--- src/rtl/qpsk_tx_scheduler.sv ---
// qpsk_tx_scheduler
// Frame sequencer in front of the QPSK modulator. Each frame is a preamble
// (alternating 00/10), the 16-bit sync word as 8 MSB-first dibits, then
// frame_len payload bytes as 4 MSB-first dibits each. One symbol advances per
// mod_req pulse. This block is the sole driver of the modulator's fcw.
//
// Ports:
//   clk, reset         clock, synchronous active-high reset
//   start, abort       frame request (IDLE only) / terminate current frame
//   frame_len, cfg_fcw payload byte count and carrier FCW, sampled with start
//   tx_data/valid/ready  payload byte stream (one-byte buffer)
//   mod_req            modulator took the presented symbol
//   symbol_in/en       symbol presented to the modulator / symbol valid
//   fcw                modulator FCW
//   busy, done         not-IDLE / one-cycle end-of-frame pulse
//   underrun           sticky, set when a payload byte was not ready in time
//   state_dbg          current FSM state (0 IDLE, 1 PREAMBLE, 2 SYNC, 3 PAYLOAD)
module qpsk_tx_scheduler #(
  parameter int          PREAMBLE_LEN = 32,
  parameter logic [15:0] SYNC_WORD    = 16'h1ACF,
  parameter logic [31:0] DEFAULT_FCW  = 32'h0000_0000
) (
  input  logic        clk,
  input  logic        reset,
  input  logic        start,
  input  logic        abort,
  input  logic [15:0] frame_len,
  input  logic [31:0] cfg_fcw,
  input  logic [7:0]  tx_data,
  input  logic        tx_valid,
  output logic        tx_ready,
  input  logic        mod_req,
  output logic [1:0]  symbol_in,
  output logic        symbol_en,
  output logic [31:0] fcw,
  output logic        busy,
  output logic        done,
  output logic        underrun,
  output logic [1:0]  state_dbg
);

  typedef enum logic [1:0] {S_IDLE, S_PREAMBLE, S_SYNC, S_PAYLOAD} state_t;

  localparam logic [15:0] PRE_LAST = 16'(PREAMBLE_LEN - 1);

  state_t      state, state_nxt;
  logic [15:0] cnt, cnt_nxt;         // symbol index within the current state
  logic [15:0] sr, sr_nxt;           // dibits still to send, MSB-first
  logic [15:0] len_q, len_nxt;       // payload bytes in this frame
  logic [15:0] sent, sent_nxt;       // bytes moved into the shift register
  logic [15:0] fetched, fetched_nxt; // bytes accepted from the source
  logic        buf_v, buf_v_nxt;
  logic [7:0]  buf_d, buf_d_nxt;
  logic [1:0]  sym_nxt;
  logic        en_nxt, ready_nxt, done_nxt, ur_nxt;
  logic [31:0] fcw_nxt;

  logic start_ok, adv, accept;
  logic load_byte, finish, set_ur;

  // Byte handshake: a byte transfers on every rising edge where tx_valid and
  // tx_ready are both high; tx_valid may not depend on tx_ready, and tx_ready
  // is registered, so it is high only while the buffer is empty.
  assign accept   = tx_valid && tx_ready;
  assign start_ok = start && (state == S_IDLE);
  // abort wins over mod_req in the same cycle
  assign adv      = mod_req && !abort && (state != S_IDLE);
  assign state_dbg = state;

  // State register
  always_ff @(posedge clk) begin
    if (reset) state <= S_IDLE;
    else       state <= state_nxt;
  end

  // Next-state logic and frame-boundary decisions
  always_comb begin
    state_nxt = state;
    load_byte = 1'b0;
    finish    = 1'b0;
    set_ur    = 1'b0;
    case (state)
      S_IDLE:     if (start_ok) state_nxt = S_PREAMBLE;
      S_PREAMBLE: if (adv && cnt == PRE_LAST) state_nxt = S_SYNC;
      S_SYNC: begin
        if (adv && cnt == 16'd7) begin
          if (len_q == 16'd0) finish = 1'b1;
          else if (buf_v) begin
            load_byte = 1'b1;
            state_nxt = S_PAYLOAD;
          end else begin
            set_ur = 1'b1;
            finish = 1'b1;
          end
        end
      end
      S_PAYLOAD: begin
        if (adv && cnt == 16'd3) begin
          if (sent == len_q) finish = 1'b1;
          else if (buf_v) load_byte = 1'b1;
          else begin
            set_ur = 1'b1;
            finish = 1'b1;
          end
        end
      end
      default: state_nxt = S_IDLE;
    endcase
    if (finish) state_nxt = S_IDLE;
    if (abort && state != S_IDLE) state_nxt = S_IDLE;
  end

  // Next values of the datapath and the registered outputs
  always_comb begin
    cnt_nxt     = cnt;
    sr_nxt      = sr;
    len_nxt     = len_q;
    sent_nxt    = sent;
    fetched_nxt = fetched;
    buf_d_nxt   = buf_d;
    sym_nxt     = symbol_in;
    en_nxt      = symbol_en;
    done_nxt    = 1'b0;
    ur_nxt      = underrun;
    fcw_nxt     = fcw;
    if (accept) begin
      buf_d_nxt   = tx_data;
      fetched_nxt = fetched + 16'd1;
    end
    // A drain on the same edge as a fill takes the old contents; the new
    // byte stays in the buffer.
    buf_v_nxt = accept || (buf_v && !load_byte);

    if (start_ok) begin
      len_nxt     = frame_len;
      fcw_nxt     = cfg_fcw;
      ur_nxt      = 1'b0;
      cnt_nxt     = 16'd0;
      sent_nxt    = 16'd0;
      fetched_nxt = 16'd0;
      buf_v_nxt   = 1'b0;
      sym_nxt     = 2'b00;
      en_nxt      = 1'b1;
    end else if (abort && state != S_IDLE) begin
      buf_v_nxt = 1'b0;
      sym_nxt   = 2'b00;
      en_nxt    = 1'b0;
    end else if (adv) begin
      if (finish) begin
        buf_v_nxt = 1'b0;
        sym_nxt   = 2'b00;
        en_nxt    = 1'b0;
        done_nxt  = 1'b1;
        ur_nxt    = underrun || set_ur;
      end else if (load_byte) begin
        sym_nxt  = buf_d[7:6];
        sr_nxt   = {buf_d[5:0], 10'b0};
        cnt_nxt  = 16'd0;
        sent_nxt = sent + 16'd1;
      end else if (state == S_PREAMBLE) begin
        if (cnt == PRE_LAST) begin
          cnt_nxt = 16'd0;
          sym_nxt = SYNC_WORD[15:14];
          sr_nxt  = {SYNC_WORD[13:0], 2'b00};
        end else begin
          cnt_nxt = cnt + 16'd1;
          // next index is odd exactly when the current one is even
          sym_nxt = cnt[0] ? 2'b00 : 2'b10;
        end
      end else begin
        cnt_nxt = cnt + 16'd1;
        sym_nxt = sr[15:14];
        sr_nxt  = {sr[13:0], 2'b00};
      end
    end

    ready_nxt = ((state_nxt == S_SYNC) || (state_nxt == S_PAYLOAD)) &&
                !buf_v_nxt && (fetched_nxt < len_nxt);
  end

  // Datapath and output registers
  always_ff @(posedge clk) begin
    if (reset) begin
      cnt       <= 16'd0;
      sr        <= 16'd0;
      len_q     <= 16'd0;
      sent      <= 16'd0;
      fetched   <= 16'd0;
      buf_v     <= 1'b0;
      buf_d     <= 8'h00;
      symbol_in <= 2'b00;
      symbol_en <= 1'b0;
      tx_ready  <= 1'b0;
      busy      <= 1'b0;
      done      <= 1'b0;
      underrun  <= 1'b0;
      fcw       <= DEFAULT_FCW;
    end else begin
      cnt       <= cnt_nxt;
      sr        <= sr_nxt;
      len_q     <= len_nxt;
      sent      <= sent_nxt;
      fetched   <= fetched_nxt;
      buf_v     <= buf_v_nxt;
      buf_d     <= buf_d_nxt;
      symbol_in <= sym_nxt;
      symbol_en <= en_nxt;
      tx_ready  <= ready_nxt;
      busy      <= (state_nxt != S_IDLE);
      done      <= done_nxt;
      underrun  <= ur_nxt;
      fcw       <= fcw_nxt;
    end
  end

endmodule

--- config.mk ---
export PLATFORM = asap7
export DESIGN_NAME = qpsk_tx_scheduler
export DESIGN_NICKNAME = d
export VERILOG_FILES = /design/src/rtl/qpsk_tx_scheduler.sv
export SDC_FILE = /design/constraint.sdc
export NUM_CORES = 1
export LEC_CHECK = 0
export ABC_AREA = 1
export ABC_CLOCK_PERIOD_IN_PS = 312
export BUFFER_PORTS_ARGS = -buffer_cell BUFx3_ASAP7_75t_R
export CAP_MARGIN = 10
export CORE_MARGIN = 1
export CORE_UTILIZATION = 58
export CORNER = BC
export CTS_BUF_LIST = BUFx8_ASAP7_75t_R BUFx16f_ASAP7_75t_R
export CTS_CLUSTER_DIAMETER = 25
export DETAILED_ROUTE_END_ITERATION = 16
export GPL_TIMING_DRIVEN = 0
export HOLD_SLACK_MARGIN = 2.0
export PLACE_DENSITY = 0.81
export SLEW_MARGIN = 20
export SYNTH_ARGS = -nofsm -noshare
export SYNTH_HDL_FRONTEND = slang
export SYNTH_SLANG_ARGS = --single-unit
--- constraint.sdc ---
# times in ps, capacitances in fF
create_clock -name clk -period 312 [get_ports clk]
set_clock_uncertainty 20 [all_clocks]
set_input_delay 15.6 -clock clk [delete_from_list [all_inputs] [get_ports clk]]
set_output_delay 15.6 -clock clk [all_outputs]
set_load 10 [all_outputs]
==> results summary <==
The net count of the mapped netlist is 952. The number of detailed-routing iterations run before antenna repair came out at 4. The buffer depth of the longest clock path is 2. The total track usage came out at 12.34%. The cell area after technology mapping is 109.3 µm². The time the final worst path needs with I/O delays and setup is 302.3 ps. The post-synthesis async set-or-reset flop share is 0%. The count of pins over their slew limit is 0. The area occupied by multi-input gates is 64.79 µm². The worst register-to-register path begins at cnt[6].

In this run the remaining antenna-violating nets after routing total 0. The total half-perimeter wirelength after legalization and detailed placement is 1547 µm. The floorplan step defined a core boundary enclosing 184.4 µm².

The number of global-route vias before repair was 8408. Sorting the synthesized cells by area gives the leading types as DFFHQNx1 (33%), NOR2x1 (9.8%), NAND2x1 (9.4%), OA21x2 (5.0%), INVx1 (4.3%). The worst hold path begins at tx_valid. The total power per unit cell area came out at 13510 nW/µm².

The count of placed standard cells including taps is 1091. The gate count of the mapped netlist came out at 890. The required arrival time at the worst endpoint came out at 340 ps. The fraction of the cycle the final worst path needs is 96.90%. Yosys instantiated no cell more often than DFFHQNx1. At the worst endpoint, the arrival time is 331 ps. The share of the synthesized area in the top cell type is 33.09%. The starting utilization of the core area came out at 59.25%.

The largest total area in the synthesized netlist belongs to DFFHQNx1. The final sum of negative setup slack is 0 ps. The worst hold path belongs to the class input pin to flip-flop. After global routing the overflow that remains totals 0. Setup repair after global routing left no endpoint under its margin. The peak clock frequency supported by timing is 3308 MHz. Counting flops and latches in the post-synthesis netlist gives 124.

The register area share after synthesis came out at 33.09%. The worst register-to-register path ends at sr[15]. The clock root buffer master is BUFx8. Wires add up to 2724 µm. The number of standard cells in the final layout excluding fillers came out at 1391. The simple-gate share of the synthesized area came out at 33.86%. After synthesis, the largest family of logic cells by area is simple AND/OR/NAND/NOR gates.

The transition time at the pin with the least slew margin came out at 57.43 ps. Summed over all cells, the static leakage comes to 97.52 nW. The first-pass GRT wire length came out at 3948 µm.

The CTS H-tree depth came out at 4. The die height is 15.73 µm. In the routed design, unresolved DRC markers number 0. The top flip-flop cell by instance count after synthesis is DFFHQNx1.

The number of nets in the finished design is 1340. The clock-pin slew of the registers on the worst-case setup and hold paths came out at 10 ps. Detailed routing inserted a total of 8981 vias. For the worst-skew pair, the clock arrives at the later sink with an insertion delay of 59 ps.

The top fanout value on the critical path is 8. The register-to-register setup slack is 10 ps. The worst hold path terminates at buf_v.

The detail-routed net length per standard cell is 1.958 µm. The proportion of layout cells with a drive suffix above 1 is 47.56%. The overall die width came out at 15.73 µm. The Yosys warning count came out at 1. The final number of hold-violating endpoints was 0.

Summing the areas of all compound-gate instances in the mapped netlist gives 18.32% of the synthesized area. Entering global routing, the biggest net connects 17 pins. The fraction of synthesized cell area in xor and xnor cells came out at 6.938%.

The floorplan die area came out at 247.3 µm². The run finished with clean final reports. TritonCTS built the clock tree. The placer congestion estimate is 0.5515. The relative area change from synthesis to final layout is 36.01%. The number of cell rows came out at 50. The mean area per synthesized cell is 0.1228 µm². STA classifies the critical path endpoint as a flip-flop. The layout has 765 filler cells. The post-synthesis share of cell area spent on full adders, half adders and majority gates came out at 0.1201%. The count of buffers from port buffering is 101. The depth of the worst register-to-register path is 13. The maximum resistive drop on vdd is 5.981 mV.

The count of pins on the block boundary came out at 103. The register cell area after layout is 36.16 µm². The number of antenna diodes in the final layout is 0. The number of maximum-capacitance constraint violations is 0.

The critical path is of the flip-flop to flip-flop type. The post-synthesis cell type count is 40. The via-per-instance ratio came out at 6.457. The number of cells traversed by the worst hold path came out at 7. The commonest cells after synthesis are DFFHQNx1 (124), NOR2x1 (122), NAND2x1 (118), INVx1 (108), OA21x2 (54). The worst setup path is launched from a flip-flop. The number of clock sinks is 124. In this run, the number of DRC markers left after iteration 0 of detailed routing was 112.

TritonCTS created 17 clock buffers. Setup violations remaining at the end of the flow were counted as 0. In this run the tightest slew margin relative to its limit is 82.05%.

The critical path starts at cnt[6].
[worst max-delay path by stage]
stage	to	slack, ps	cells past startpoint
after floorplan	tx_ready	38	14
after global placement	sr[12]	22	12
after detailed placement	sr[12]	22	12
after CTS	symbol_in[0]	12	11
after global routing	sr[15]	2	13
final	sr[15]	10	13
[registers in the layout (all words and copies together) (netlist names), 2 cells and up]
register	cells
fetched	16
state_dbg	2
sent	16
cnt	16
symbol_in	2
sr	10
len_q	16
buf_d	8
fcw	32
[routing by layer]
layer	vias up	GRT usage, %	wire length, µm
M7	-	0	0
M6	0	0	0
M5	0	2.821	84
M4	89	2.810	215
M3	523	28.09	1480
M2	4764	25.56	942
M1	3605	-	-
[area by class of cell]
cell class | instances | area share (%)
Buffer | 37 | 2.178
Timing Repair Buffer | 369 | 19.09
Clock inverter | 10 | 0.8338
Tap cell | 100 | 1.962
Sequential cell | 124 | 24.33
Inverter | 114 | 3.463
Multi-Input combinational cell | 615 | 43.59
Clock buffer | 22 | 4.552
[critical path: stages (launching register included)]
cell and delay (ps):
DFFHQNx1 54, NAND2x2 20, NOR2x1 17, NAND3x2 18, NOR2x2 13, NAND3x1 13
OAI21x1 21, NOR2x2 21, NAND2x2 14, NAND2x2 25, INVx6 12, AOI21x1 10
BUFx2 14, OA21x2 15
[placed cells by master, fill, tap and decap left out, types with 5 or more instances in the layout]
cell type  count
INVx1        108
NOR3x1        16
NOR2x1       121
BUFx2        288
XNOR2x2       18
XOR2x2        26
NAND2x2        5
INVx6          5
OAI21x1       34
AO21x1        39
AOI21x1       25
OA21x2        54
NOR2x2         9
AND3x1        40
OA211x2        5
NAND2x1      118
AND2x2        39
DFFHQNx1     124
NAND3x1       14
OR2x2          7
AO22x1        22
BUFx16f       20
BUFx3        112
[metrics by stage]
step	cell area, µm²	setup WS (ps)	util [%]	power [mW]	hold WS, ps
floorplan	109.3	37.78	-	0.8864	-1.799
global placement	121.0	21.78	65.62	0.9489	9.083
detailed placement	121.0	21.55	65.62	0.9507	9.134
CTS	145.5	12.04	78.89	1.984	-16.26
global route	148.6	1.763	80.59	2.036	5.380
finish	148.6	9.661	80.59	2.008	4.824
[where the power goes]
group	internal (mW)	switching (mW)	total [mW]
clock network	0.642	0.341	0.982
registers	0.629	0.0141	0.643
logic	0.183	0.199	0.382
[kinds of logic after synthesis]
family                     count (synthesis)
adders and majority gates                  1
DFF                                      124
and+or+nand+nor                          383
AOI/OAI and AO/OA                        184
buffers and inverters                    151
xor gates and xnor gates                  47
[timing repair]
item                                    in CTS  in global routing
endpoints found under the setup margin       0                  1
endpoints found under the hold margin       84                 23
gates resized for setup                      0                  1
hold buffers                               226                 42
setup buffers                                0                  0
Power figures use the tool's default switching activity.
